===== src/rtl/axi_line_master.sv =====
// AXI4 master bridge: one request becomes either a 4-beat INCR line fill or a
// single-beat write. The result is returned as a one-cycle response pulse.
//
// state     | meaning
// ----------+----------------------------------------------
// IDLE      | ready for a request
// RD_ADDR   | AR issued, waiting for ARREADY
// RD_DATA   | collecting R beats until RLAST
// WR_ADDR   | AW issued, waiting for AWREADY
// WR_DATA   | single W beat, waiting for WREADY
// WR_RESP   | waiting for B
// RESP      | one-cycle completion pulse
module axi_line_master #(
    parameter logic [7:0] MASTER_ID  = 8'h01,
    parameter int         LINE_BEATS = 4
) (
    input  logic         ACLK,
    input  logic         ARESETn,
    input  logic         req_valid,
    output logic         req_ready,
    input  logic         req_write,
    input  logic [31:0]  req_addr,
    input  logic [31:0]  req_wdata,
    input  logic [3:0]   req_wstrb,
    output logic         rsp_valid,
    output logic         rsp_err,
    output logic [127:0] rsp_rdata,
    output logic [7:0]   AWID_M,
    output logic [31:0]  AWADDR_M,
    output logic [3:0]   AWLEN_M,
    output logic [2:0]   AWSIZE_M,
    output logic [1:0]   AWBURST_M,
    output logic         AWVALID_M,
    input  logic         AWREADY_M,
    output logic [31:0]  WDATA_M,
    output logic [3:0]   WSTRB_M,
    output logic         WLAST_M,
    output logic         WVALID_M,
    input  logic         WREADY_M,
    input  logic [7:0]   BID_M,
    input  logic [1:0]   BRESP_M,
    input  logic         BVALID_M,
    output logic         BREADY_M,
    output logic [7:0]   ARID_M,
    output logic [31:0]  ARADDR_M,
    output logic [3:0]   ARLEN_M,
    output logic [2:0]   ARSIZE_M,
    output logic [1:0]   ARBURST_M,
    output logic         ARVALID_M,
    input  logic         ARREADY_M,
    input  logic [7:0]   RID_M,
    input  logic [31:0]  RDATA_M,
    input  logic [1:0]   RRESP_M,
    input  logic         RLAST_M,
    input  logic         RVALID_M,
    output logic         RREADY_M
);

    localparam logic [3:0] BURST_LEN = 4'(LINE_BEATS - 1);
    localparam logic [1:0] LAST_BEAT = 2'(LINE_BEATS - 1);

    typedef enum logic [2:0] {
        S_IDLE, S_RD_ADDR, S_RD_DATA, S_WR_ADDR, S_WR_DATA, S_WR_RESP, S_RESP
    } state_t;

    state_t         r_state, w_next;
    logic           r_rst_done;
    logic [31:2]    r_addr;
    logic [31:0]    r_wdata;
    logic [3:0]     r_wstrb;
    logic [1:0]     r_beat_cnt;
    logic           r_full;
    logic           r_err;
    logic [127:0]   r_line;
    logic [127:0]   r_rsp_rdata;
    logic [127:0]   w_line_upd;
    logic           w_req_fire;
    logic           w_unused_ids;

    assign w_unused_ids = ^{BID_M, RID_M};
    assign w_req_fire   = req_valid && req_ready;

    always_comb begin
        w_line_upd = r_line;
        w_line_upd[{r_beat_cnt, 5'b0} +: 32] = RDATA_M;
    end

    always_ff @(posedge ACLK or negedge ARESETn) begin
        if (!ARESETn) r_state <= S_IDLE;
        else          r_state <= w_next;
    end

    always_comb begin
        w_next = r_state;
        case (r_state)
            S_IDLE:    if (w_req_fire) w_next = req_write ? S_WR_ADDR : S_RD_ADDR;
            S_RD_ADDR: if (ARREADY_M) w_next = S_RD_DATA;
            S_RD_DATA: if (RVALID_M && RLAST_M) w_next = S_RESP;
            S_WR_ADDR: if (AWREADY_M) w_next = S_WR_DATA;
            S_WR_DATA: if (WREADY_M) w_next = S_WR_RESP;
            S_WR_RESP: if (BVALID_M) w_next = S_RESP;
            S_RESP:    w_next = S_IDLE;
            default:   w_next = S_IDLE;
        endcase
    end

    always_ff @(posedge ACLK or negedge ARESETn) begin
        if (!ARESETn) begin
            r_rst_done  <= 1'b0;
            r_addr      <= '0;
            r_wdata     <= '0;
            r_wstrb     <= '0;
            r_beat_cnt  <= '0;
            r_full      <= 1'b0;
            r_err       <= 1'b0;
            r_line      <= '0;
            r_rsp_rdata <= '0;
        end else begin
            r_rst_done <= 1'b1;
            case (r_state)
                S_IDLE: if (w_req_fire) begin
                    r_addr  <= req_addr[31:2];
                    r_wdata <= req_wdata;
                    r_wstrb <= req_wstrb;
                end
                S_RD_DATA: if (RVALID_M) begin
                    // Once the line is full, surplus beats are dropped, not wrapped.
                    if (!r_full) begin
                        r_line <= w_line_upd;
                        if (r_beat_cnt == LAST_BEAT) r_full <= 1'b1;
                        else                         r_beat_cnt <= r_beat_cnt + 2'd1;
                    end
                    if ((RRESP_M != 2'b00) || r_full || (RLAST_M != (r_beat_cnt == LAST_BEAT)))
                        r_err <= 1'b1;
                    if (RLAST_M) r_rsp_rdata <= r_full ? r_line : w_line_upd;
                end
                S_WR_RESP: if (BVALID_M) r_err <= (BRESP_M != 2'b00);
                S_RESP: begin
                    r_err      <= 1'b0;
                    r_beat_cnt <= '0;
                    r_full     <= 1'b0;
                end
                default: ;
            endcase
        end
    end

    assign rsp_rdata = r_rsp_rdata;

    always_comb begin
        req_ready = 1'b0;
        rsp_valid = 1'b0;
        rsp_err   = 1'b0;
        AWID_M    = '0;
        AWADDR_M  = '0;
        AWLEN_M   = '0;
        AWSIZE_M  = '0;
        AWBURST_M = '0;
        AWVALID_M = 1'b0;
        WDATA_M   = '0;
        WSTRB_M   = '0;
        WLAST_M   = 1'b0;
        WVALID_M  = 1'b0;
        BREADY_M  = 1'b0;
        ARID_M    = '0;
        ARADDR_M  = '0;
        ARLEN_M   = '0;
        ARSIZE_M  = '0;
        ARBURST_M = '0;
        ARVALID_M = 1'b0;
        RREADY_M  = 1'b0;
        case (r_state)
            S_IDLE:    req_ready = r_rst_done;
            S_RD_ADDR: begin
                ARVALID_M = 1'b1;
                ARID_M    = MASTER_ID;
                ARADDR_M  = {r_addr[31:4], 4'b0};
                ARLEN_M   = BURST_LEN;
                ARSIZE_M  = 3'b010;
                ARBURST_M = 2'b01;
            end
            S_RD_DATA: RREADY_M = 1'b1;
            S_WR_ADDR: begin
                AWVALID_M = 1'b1;
                AWID_M    = MASTER_ID;
                AWADDR_M  = {r_addr, 2'b00};
                AWSIZE_M  = 3'b010;
                AWBURST_M = 2'b01;
            end
            S_WR_DATA: begin
                WVALID_M = 1'b1;
                WLAST_M  = 1'b1;
                WDATA_M  = r_wdata;
                WSTRB_M  = r_wstrb;
            end
            S_WR_RESP: BREADY_M = 1'b1;
            S_RESP: begin
                rsp_valid = 1'b1;
                rsp_err   = r_err;
            end
            default: ;
        endcase
    end

endmodule


===== config.mk =====
export PLATFORM = ihp-sg13g2
export DESIGN_NAME = axi_line_master
export DESIGN_NICKNAME = d
export VERILOG_FILES = /design/src/rtl/axi_line_master.sv
export SDC_FILE = /design/constraint.sdc
export NUM_CORES = 1
export LEC_CHECK = 0
export ABC_AREA = 1
export ABC_CLOCK_PERIOD_IN_PS = 2600
export BUFFER_PORTS_ARGS = -buffer_cell sg13g2_buf_2
export CAP_MARGIN = 10
export CELL_PAD_IN_SITES_DETAIL_PLACEMENT = 0
export CELL_PAD_IN_SITES_GLOBAL_PLACEMENT = 2
export CORE_ASPECT_RATIO = 1.1
export CORE_MARGIN = 20
export CORE_UTILIZATION = 40
export CTS_CLUSTER_SIZE = 7
export DETAILED_ROUTE_END_ITERATION = 7
export MAX_ROUTING_LAYER = Metal4
export PLACE_DENSITY = 0.89
export SLEW_MARGIN = 20
export SYNTH_ARGS = -nofsm -noshare
export SYNTH_HDL_FRONTEND = slang
export SYNTH_SLANG_ARGS = --single-unit

===== constraint.sdc =====
create_clock -name ACLK -period 2.6 [get_ports ACLK]
set_clock_uncertainty 0.15 [all_clocks]
set_input_delay 0.39 -clock ACLK [delete_from_list [all_inputs] [get_ports ACLK]]
set_output_delay 0.39 -clock ACLK [all_outputs]
set_load 0.005 [all_outputs]

# [Word-level counts from Yosys, hierarchy flattened]
# Index checks and enable logic that the tools add are counted.
[op_classes] addsub=2 n_mul=0 div_mod_pow=0 order_cmp=0 eq_ne=18 n_shift=2 n_mux=41 bitwise_logic=0 reduce_logical=16
[op_table] op="$bwmux 128" n=1
[op_table] op="$mux 128" n=1
[op_table] op="$shift 32x9->128 const A" n=1
[op_table] op="$shiftx 32x9->128" n=1
[op_table] op="$mux 32" n=3
[op_table] op="$ne 2x2->1 const B" n=10
[op_table] op="$mux 1" n=18
[op_table] op="$mux 3" n=6
[op_table] op="$pmux 3 s6" n=1
[op_table] op="$mux 2" n=7
[op_table] op="$eq 3x3->1 const B" n=3
[op_table] op="$neg 7->9" n=1
[op_table] op="$reduce_and 4->1" n=2
[op_table] op="$eq 3x2->1 const B" n=2
[op_table] op="$reduce_and 2->1" n=3
[op_table] op="$reduce_and 6->1" n=1
[op_table] op="$reduce_bool 2->1" n=3
[op_table] op="$mux 4" n=1
[op_table] op="$pmux 2 s2" n=1
[op_table] op="$eq 3x1->1 const B" n=1
[op_table] op="$logic_not 3->1" n=1
[op_table] op="$pmux 1 s3" n=1
[op_table] op="$reduce_and 3->1" n=1
[op_table] op="$reduce_bool 3->1" n=1
[op_table] op="6 further kinds" n=8
[word_totals] regBits=330 latchBits=0 mem_bits_rw=0 rom_bits=0 input_bits=130 output_inout_bits=271 wordCells=89 memories=0

# [Longest topological paths before layout]
# Gate-level depths: netlist of run 1.
[logic_depth] word_depth=6 ltp_mapped=11 mapped_depth_nobuf=9

# [Worst setup path before layout of run 1]
# Ideal clock, no wire load.
[synth_timing] path_kind="register to output" from="register r_state[1]" to="output port ARADDR_M[11]" arrival_time_ns=0.836 t_required_ns=2.060 slack_ns=1.224 path_stages_with_launch=8 path_buffers=2 path_cell_list="dfrbpq_1 buf_8 inv_1 nand2_1 nor2_1 inv_2 buf_4 nor2_1"
[synth_between] elab_chain_len=2
[synth_lines] item="from (decl)" line="66" rtl="state_t r_state, w_next;"
[synth_lines] item="from (signal assigned)" line="90" rtl="else r_state <= w_next;"
[synth_lines] item="$eq 3x1->1" line="172" rtl="case (r_state)"
[synth_lines] item="$mux 32" line="172"
[synth_lines] item="to (decl)" line="45" rtl="output logic [31:0] ARADDR_M,"
# Every way passes these cells.

# [Worst setup path after layout of run 1]
[layout_timing] from="register r_state[1]" to="output port ARADDR_M[14]"
# The elaborated chain is that of the path after synthesis.

==> flow_summary_export.csv, run 1 <==
group,metric,value,unit
outcome,status,"complete, no violations",
power_and_ir_drop,power.density,639,nW/um^2
final_layout,mostFrequentLayoutCells,"buf_2 (365), dfrbpq_1 (330), mux2_1 (219)",
drt,drt_iter0_drc,321,
final_layout,mostFrequentLayoutCell,"buf_2",
critical_path,critPathLaunchType,"register",
clock_tree,root_buffer,"buf_8",
floorplan,io_pins,401,
critical_path,cp_max_fo,8,
final_layout,drive_gt1_share,24.3,%
clock_tree,clk_latency,0.32,ns
floorplan,die_height,316,um
sta,layout_setup_ws,0.357,ns
power_and_ir_drop,p_sw_share,24.3,%
clock_tree,cts_tree,"built",
drt,dr.pass1.iters,4,
floorplan,die-area,91900,um^2
sta,drv_slew,0,
sta,max_freq,446,MHz
clock_tree,ctsResizeCount,0,
power_and_ir_drop,pwr-share-clk,21.2,%
critical_path,path_buf_inv,5,
drt,vias_per_cell,5.69,
synthesis,yosysWarnings,1,
critical_path,worst_path_max_delay_cell,"nor2_1",
sta,rsz0062_at_grt,"false",
final_layout,num_antenna_cells,0,
sta,fanout_violations,0,
power_and_ir_drop,ir_drop,7.56,mV
drt,drt-total-wl,58500,um
job,maxCapViolCount,0,
grt,grt_pass1_vias,11840,
clock_tree,htree_levels,3,
synthesis,yosys.cell_types.count,27,
placement,port_buffers,350,
drt,postRouteAntennaNets,0,
final_layout,fin_nets,1999,
power_and_ir_drop,leakage,2440,nW
clock_tree,holdBufCountCts,0,
critical_path,cpLargestDelayFamily,"buffers and inverters",
power_and_ir_drop,intPower,0.0160,W
grt,grt_use_total,11.3,%
critical_path,arrival,1.70,ns
clock_tree,clk_path_buf_depth,3,
power_and_ir_drop,power.switching,0.00514,W
clock_tree,cts.sink_count,330,
placement,hpwl,46800,um
power_and_ir_drop,combinationalPowerShare,26.4,%
critical_path,path_cells,"inv_1 -> nand2_1 -> nor2_1 -> inv_2 -> buf_1 -> buf_1 -> nor2_1 -> buf_2",
synthesis,synth_area_per_cell,20.3,um^2
worst_hold_path,worstHoldPathType,"in -> reg",
sta,final_hold_viol_count,0,
sta,setup_viol,0,
synthesis,yosysSeqAreaShare,58.3,%
final_layout,final_area,33100,um^2
drt,wl_metal4,200,um
placement,pre_cts_ws,0.604,ns
floorplan,initial_core_util,40.6,%
drt,wl_metal2,29300,um
critical_path,worstPathRequired,2.06,ns
critical_path,cp-end-kind,"primary output",
drt,drc,0,
grt,grt_max_degree,9,
sta,fin_setup_tns,0,ns
drt,wl_metal3,29100,um
floorplan,die_w,291,um
sta,period_share,86.3,%
sta,worst_pin_slew,0.558,ns
grt,gr-total-overflow,0,
power_and_ir_drop,power,0.0211,W
drt,vias,10631,
sta,period_minus_slack,2.24,ns
clock_tree,cts_setup_buffers,0,
clock_tree,numCtsBuffers,57,
floorplan,core_area,68200,um^2
clock_tree,clk_pin_slew,0.02,ns
final_layout,area_delta_synth_final,19.4,%
critical_path,cp_slowest_stage_delay,0.29,ns
critical_path,critPathKind,"reg -> out",
synthesis,ys_ff_latch,330,
synthesis,synth_cells,1367,
sta,whs,0.0947,ns
synthesis,syn_area,27700,um^2
sta,slew_headroom,77.8,%
floorplan,tap_cells,0,
floorplan,rows,72,
drt,detail_route.wl_per_cell,31.3,um
grt,antenna_found_initial,0,
grt,grt_first_pass_wirelength,87100,um
power_and_ir_drop,p_seq_share,52.4,%
placement,gp_congestion,0.784,
placement,placed_area,30600,um^2
-- cell type report --
| cell class | count | area, um^2 |
|---|---|---|
| inverter | 73 | 419 |
| multi-input combinational | 834 | 9140 |
| timing repair buffer | 540 | 4670 |
| clock inverter | 1 | 5.44 |
| clock buffer | 58 | 2430 |
| sequential | 330 | 16200 |
| tie | 33 | 240 |
| fill | 3832 | 35100 |
-- cells by family (layout without fill, tap and decap cells) --
group	after synthesis	after routing	share of synthesized area, %
buffers and inverters	201	672	8.62
xor gates and xnor gates	1	1	0.0524
and+or+nand+nor	374	374	10.3
AOI/OAI and AO/OA	229	229	7.52
DFF	330	330	58.3
muxes	230	230	15.1
other	2	33	0.0524
-- worst paths after layout --
check                             startpoint           end  slack, ns  cells after the start
worst max-delay path              r_state[1]  ARADDR_M[14]       0.36                      8
worst min-delay path            req_addr[29]    r_addr[29]       0.09                      3
worst max register to register    r_state[2]   r_line[112]       0.62                     11
worst min register to register         r_err         r_err       0.15                      2
max in group asynchronous            ARESETn    r_line[94]       1.31                      4
min in group asynchronous            ARESETn    r_line[17]       0.35                      2
-- per-stage QoR --
step | cells | utilization (%)
floorplan | 1398 | -
global placement | 1810 | 44.9
detailed placement | 1810 | 44.9
CTS | 1869 | 48.5
global route | 1869 | 48.5
finish | 1869 | 48.5
-- tightest hold or removal path, cell delays in order --
cell and delay [ns]:
buf_2 0.05, nor2_1 0.03, a21oi_1 0.03
-- state kept, by name, summed over array words and instances, names as in the netlist --
| register | count |
|---|---|
| r_state | 3 |
| rsp_rdata | 128 |
| r_wdata | 32 |
| r_full | 1 |
| r_beat_cnt | 2 |
| r_err | 1 |
| r_wstrb | 4 |
| r_line | 128 |
| r_rst_done | 1 |
| r_addr | 30 |
-- synthesized netlist by cell type --
| cell type | instances | area (um^2) |
|---|---|---|
| xor2_1 | 1 | 14.5 |
| buf_1 | 47 | 341 |
| buf_8 | 31 | 731 |
| inv_4 | 1 | 10.9 |
| mux2_2 | 11 | 220 |
| nand2_2 | 3 | 32.7 |
| mux2_1 | 219 | 3970 |
| nor2b_2 | 2 | 25.4 |
| buf_4 | 15 | 218 |
| dfrbpq_1 | 330 | 16200 |
| nor3_1 | 1 | 9.07 |
| inv_1 | 69 | 376 |
| a21oi_1 | 131 | 1190 |
| nand2_1 | 120 | 871 |
| inv_8 | 1 | 18.1 |
| nor2b_1 | 42 | 381 |
| nor2_2 | 3 | 32.7 |
| nand2b_1 | 1 | 9.07 |
| a21oi_2 | 1 | 14.5 |
| inv_2 | 2 | 14.5 |
| tiehi | 1 | 7.26 |
| nor2_1 | 191 | 1390 |
| nand3_1 | 11 | 99.8 |
| buf_2 | 25 | 227 |
| tielo | 1 | 7.26 |
| buf_16 | 10 | 454 |
| o21ai_1 | 97 | 880 |
-- routing by layer --
metal	global-route usage (%)	up-vias	part of all wire [%]
Metal2	18.4	4870	50
Metal3	14.7	36	50
Metal4	0.0378	0	0.34
Metal1	-	5725	-
Metal5	-	-	0
-- power groups by stage --
stage	Clock (W)	Sequential (W)	Combinational [W]
5_1_grt	0.00472	0.0113	0.00626
6_report	0.00448	0.0111	0.00558
2_1_floorplan	0	0.0109	0.00374
3_5_place_dp	0	0.0111	0.00567
4_1_cts	0.00453	0.0111	0.00569
3_3_place_gp	0	0.0111	0.00555
Power figures use the tool's default switching activity.
==> run 2, diff against run 1 <==
--- a/config.mk
+++ b/config.mk
@@ -11,7 +11,7 @@
 export CAP_MARGIN = 10
 export CELL_PAD_IN_SITES_DETAIL_PLACEMENT = 0
 export CELL_PAD_IN_SITES_GLOBAL_PLACEMENT = 2
-export CORE_ASPECT_RATIO = 1.1
+export CORE_ASPECT_RATIO = 1.75
 export CORE_MARGIN = 20
 export CORE_UTILIZATION = 40
 export CTS_CLUSTER_SIZE = 7
==> flow_summary_export.csv, run 2 (same netlist as run 1, synthesis figures left out) <==
group,metric,value,unit
sta,period_share,85.3,%
drt,detail_route.wl_per_cell,31.1,um
clock_tree,cts.sink_count,330,
critical_path,worstPathRequired,2.06,ns
drt,dr.pass1.iters,4,
clock_tree,numCtsBuffers,57,
placement,pre_cts_ws,0.624,ns
grt,gr-total-overflow,0,
final_layout,num_antenna_cells,0,
critical_path,critPathLaunchType,"register",
grt,grt_pass1_vias,11773,
sta,drv_slew,0,
floorplan,tap_cells,0,
floorplan,die_w,239,um
grt,grt_first_pass_wirelength,87700,um
grt,antenna_found_initial,0,
sta,final_hold_viol_count,0,
sta,slew_headroom,82.2,%
floorplan,die-area,92800,um^2
grt,grt_use_total,11.4,%
sta,fin_setup_tns,0,ns
clock_tree,ctsResizeCount,0,
drt,postRouteAntennaNets,0,
sta,period_minus_slack,2.22,ns
clock_tree,clk_pin_slew,0.03,ns
power_and_ir_drop,power.density,644,nW/um^2
job,maxCapViolCount,0,
clock_tree,clk_latency,0.28,ns
drt,drc,0,
critical_path,critPathKind,"reg -> out",
floorplan,io_pins,401,
critical_path,cp_max_fo,8,
clock_tree,cts_tree,"built",
placement,hpwl,46500,um
drt,vias,10798,
sta,max_freq,451,MHz
floorplan,initial_core_util,40.5,%
sta,rsz0062_at_grt,"false",
final_layout,n_fill_cell,3841,
clock_tree,clk_path_buf_depth,3,
final_layout,mostFrequentLayoutCells,"buf_2 (372), dfrbpq_1 (330), mux2_1 (219)",
floorplan,rows,91,
placement,gp_congestion,0.748,
placement,port_buffers,350,
final_layout,regArea,16200,um^2
critical_path,arrival,1.68,ns
sta,whs,0.134,ns
clock_tree,root_buffer,"buf_16",
power_and_ir_drop,leakage,2440,nW
sta,layout_setup_ws,0.383,ns
outcome,status,"complete, no violations",
worst_hold_path,worstHoldPathType,"reg -> reg",
drt,drt_iter0_drc,413,
sta,setup_viol,0,
grt,grt_max_degree,9,
clock_tree,holdBufCountCts,0,
final_layout,fin_nets,2000,
sta,worst_pin_slew,0.446,ns
critical_path,cp-end-kind,"primary output",
clock_tree,htree_levels,3,
final_layout,multi_input_area,9140,um^2
drt,vias_per_cell,5.77,
final_layout,area_delta_synth_final,20.1,%
final_layout,mostFrequentLayoutCell,"buf_2",
floorplan,die_height,388,um
floorplan,core_area,68400,um^2
sta,fanout_violations,0,
final_layout,drive_gt1_share,24.5,%
power_and_ir_drop,ir_drop,18.8,mV
clock_tree,cts_setup_buffers,0,
drt,drt-total-wl,58200,um
-- run 2: cell count changes in the layout (fill, tap and decap cells not counted) --
cell / before / now
buf_16: 49 / 58
buf_1: 168 / 164
buf_8: 13 / 3
buf_4: 3 / 2
buf_2: 365 / 372
-- run 2: report_power, final --
part / total [W] / switching, W / internal, W
combinational: 0.00554 / 0.00278 / 0.00276
sequential: 0.0111 / 0.000816 / 0.0102
clock: 0.00481 / 0.00157 / 0.00324
-- run 2: final timing paths --
kind                               end  startpoint  depth (start not counted)  slack (ns)
setup / recovery           WDATA_M[17]  r_state[2]                          8        0.38
hold / removal                   r_err       r_err                          2        0.13
setup reg to reg           r_line[100]  r_state[2]                         12        0.71
hold reg to reg                  r_err       r_err                          2        0.13
max in group asynchronous    r_addr[9]     ARESETn                          5        1.36
min in group asynchronous   r_line[19]     ARESETn                          3        0.38
-- run 2: cell type report --
class,count,area share [%]
repair buffers,541,14.0
clock inverters,1,0.0164
flip-flops and latches,330,48.6
inverters,73,1.26
clock buffers,58,7.91
tie cells,33,0.720
multi-input cells,834,27.5
-- run 2: worst max-delay path, cell delays in order, from the launching register on --
cell and delay [ns]:
dfrbpq_1 0.19, buf_1 0.21, nand2_1 0.12, nor2_1 0.21, inv_2 0.14, buf_1 0.17
buf_1 0.18, nor2b_1 0.09, buf_2 0.09
-- run 2: layer usage --
layer | global-route usage (%) | share of wire [%] | wire length, um | vias to the layer above
Metal5 | - | 0 | 0 | -
Metal1 | - | - | - | 5737
Metal2 | 19.5 | 51 | 29600 | 4978
Metal3 | 14.0 | 48 | 28200 | 83
Metal4 | 0.00470 | 0.72 | 419 | 0
-- run 2: metrics by stage --
stage          std cells  area [um^2]  utilization [%]  power (W)
3_5_place_dp        1811        30600             44.8     0.0167
5_1_grt             1870        33300             48.7     0.0226
2_1_floorplan       1398        27900                -     0.0146
4_1_cts             1870        33300             48.7     0.0216
3_3_place_gp        1811        30600             44.8     0.0165
6_report            1870        33300             48.7     0.0214
==> run 3, diff against run 2 <==
--- a/config.mk
+++ b/config.mk
@@ -11,7 +11,7 @@
 export CAP_MARGIN = 10
 export CELL_PAD_IN_SITES_DETAIL_PLACEMENT = 0
 export CELL_PAD_IN_SITES_GLOBAL_PLACEMENT = 2
-export CORE_ASPECT_RATIO = 1.75
+export CORE_ASPECT_RATIO = 0.8
 export CORE_MARGIN = 20
 export CORE_UTILIZATION = 40
 export CTS_CLUSTER_SIZE = 7
==> flow_summary_export.csv, run 3 (same netlist as run 1, synthesis figures left out) <==
group,metric,value,unit
clock_tree,ctsResizeCount,0,
floorplan,core_area,67700,um^2
sta,worst_pin_slew,0.434,ns
grt,grt_max_degree,9,
critical_path,startpoint,"r_state[1]",
power_and_ir_drop,power.switching,0.00520,W
drt,vias_per_cell,5.86,
drt,drt-total-wl,58800,um
critical_path,arrival,1.68,ns
final_layout,mostFrequentLayoutCell,"buf_2",
clock_tree,cts_tree,"built",
clock_tree,numCtsBuffers,57,
clock_tree,cts_setup_buffers,0,
clock_tree,htree_levels,3,
worst_hold_path,worstHoldPathType,"reg -> reg",
grt,antenna_found_initial,0,
critical_path,critPathLaunchType,"register",
drt,wl_metal4,238,um
floorplan,rows,61,
critical_path,worstRegToRegCells,9,
sta,fin_setup_tns,0,ns
outcome,status,"complete, no violations",
sta,final_hold_viol_count,0,
final_layout,num_antenna_cells,0,
grt,grt_pass1_vias,12017,
sta,max_freq,450,MHz
sta,period_minus_slack,2.22,ns
grt,gr-total-overflow,0,
critical_path,cp_slowest_stage_delay,0.33,ns
drt,drt_iter0_drc,328,
floorplan,die_w,334,um
floorplan,tap_cells,0,
job,maxCapViolCount,0,
critical_path,path_buf_inv,5,
sta,rsz0062_at_grt,"false",
floorplan,initial_core_util,40.9,%
sta,setup_viol,0,
clock_tree,cts.sink_count,330,
power_and_ir_drop,power,0.0214,W
power_and_ir_drop,pwr-share-clk,22.4,%
critical_path,cp_max_fo,8,
power_and_ir_drop,p_seq_share,51.6,%
drt,dr.pass1.iters,4,
critical_path,worstPathRequired,2.06,ns
clock_tree,holdBufCountCts,0,
sta,fanout_violations,0,
drt,wl_metal3,28900,um
power_and_ir_drop,ir_drop,7.47,mV
clock_tree,clk_pin_slew,0.02,ns
final_layout,area_delta_synth_final,19.8,%
clock_tree,root_buffer,"buf_16",
power_and_ir_drop,p_sw_share,24.2,%
critical_path,worst_path_max_delay_cell,"nor2_1",
critical_path,reg2reg_slack,0.83,ns
worst_hold_path,whs_endpoint,"r_err",
sta,period_share,85.5,%
sta,whs,0.144,ns
power_and_ir_drop,power.density,646,nW/um^2
clock_tree,clk_path_buf_depth,3,
critical_path,r2r-end,"rsp_rdata[111]",
critical_path,r2r_start,"r_state[1]",
drt,drc,0,
power_and_ir_drop,combinationalPowerShare,26.1,%
placement,port_buffers,350,
drt,detail_route.wl_per_cell,31.5,um
drt,postRouteAntennaNets,0,
final_layout,n_fill_cell,3804,
critical_path,cpLargestDelayFamily,"buffers and inverters",
power_and_ir_drop,intPower,0.0162,W
grt,grt_first_pass_wirelength,88200,um
power_and_ir_drop,leakage,2400,nW
placement,hpwl,47100,um
floorplan,io_pins,401,
final_layout,fin_nets,1995,
critical_path,path_cells,"inv_1 -> nand2_1 -> nor2_1 -> inv_2 -> buf_1 -> buf_1 -> nor2_1 -> buf_2",
drt,wl_metal2,29700,um
sta,slew_headroom,82.7,%
worst_hold_path,worstHoldStart,"r_err",
grt,grt_use_total,11.2,%
drt,vias,10923,
critical_path,critPathKind,"reg -> out",
floorplan,die-area,92100,um^2
sta,drv_slew,0,
final_layout,mostFrequentLayoutCells,"buf_2 (368), dfrbpq_1 (330), mux2_1 (219)",
critical_path,cp-end-kind,"primary output",
clock_tree,clk_latency,0.27,ns
final_layout,drive_gt1_share,24.3,%
worst_hold_path,hold_depth,2,
floorplan,die_height,275,um
placement,gp_congestion,0.766,
-- run 3: through the flow --
step | util [%] | area [um^2] | instances | worst slack, ns
after floorplan | - | 27900 | 1398 | 1.22
after global placement | 45.1 | 30600 | 1806 | 0.686
after detailed placement | 45.1 | 30600 | 1806 | 0.643
after CTS | 49.0 | 33200 | 1865 | 0.309
after global routing | 49.0 | 33200 | 1865 | 0.120
final | 49.0 | 33200 | 1865 | 0.377
-- run 3: cell type report --
cell class	count	area (um^2)	share of cell area, %
Inverter	73	419	1.26
Clock buffer	58	2630	7.92
Multi-Input combinational cell	834	9140	27.5
Tie cell	33	240	0.721
Clock inverter	1	5.44	0.0164
Sequential cell	330	16200	48.7
Timing Repair Buffer	536	4610	13.9
-- run 3: how the worst max path moves through the flow --
stage,endpoint,cells after the start
after CTS,ARADDR_M[12],8
after detailed placement,ARADDR_M[12],8
after global routing,ARADDR_M[12],8
final,ARADDR_M[12],8
after floorplan,ARADDR_M[11],7
after global placement,ARADDR_M[17],8
-- run 3: power by group through the flow --
stage	combinational [W]	sequential [W]	clock (W)
floorplan	0.00374	0.0109	0
global placement	0.00553	0.0111	0
detailed placement	0.00566	0.0111	0
CTS	0.00568	0.0111	0.00484
global route	0.00624	0.0113	0.00502
finish	0.00559	0.0111	0.00479
-- run 3: layer usage --
metal	track usage, %	vias to the layer above	part of all wire, %
Metal3	14.6	42	49
Metal1	-	5719	-
Metal4	0	0	0.40
Metal2	18.3	5162	50
Metal5	-	-	0
-- run 3: tightest hold or removal path, delay by kind of cell (launching register included) --
kind | cells | cell delay, ns
DFF | 1 | 0.17
and+or+nand+nor | 2 | 0.08
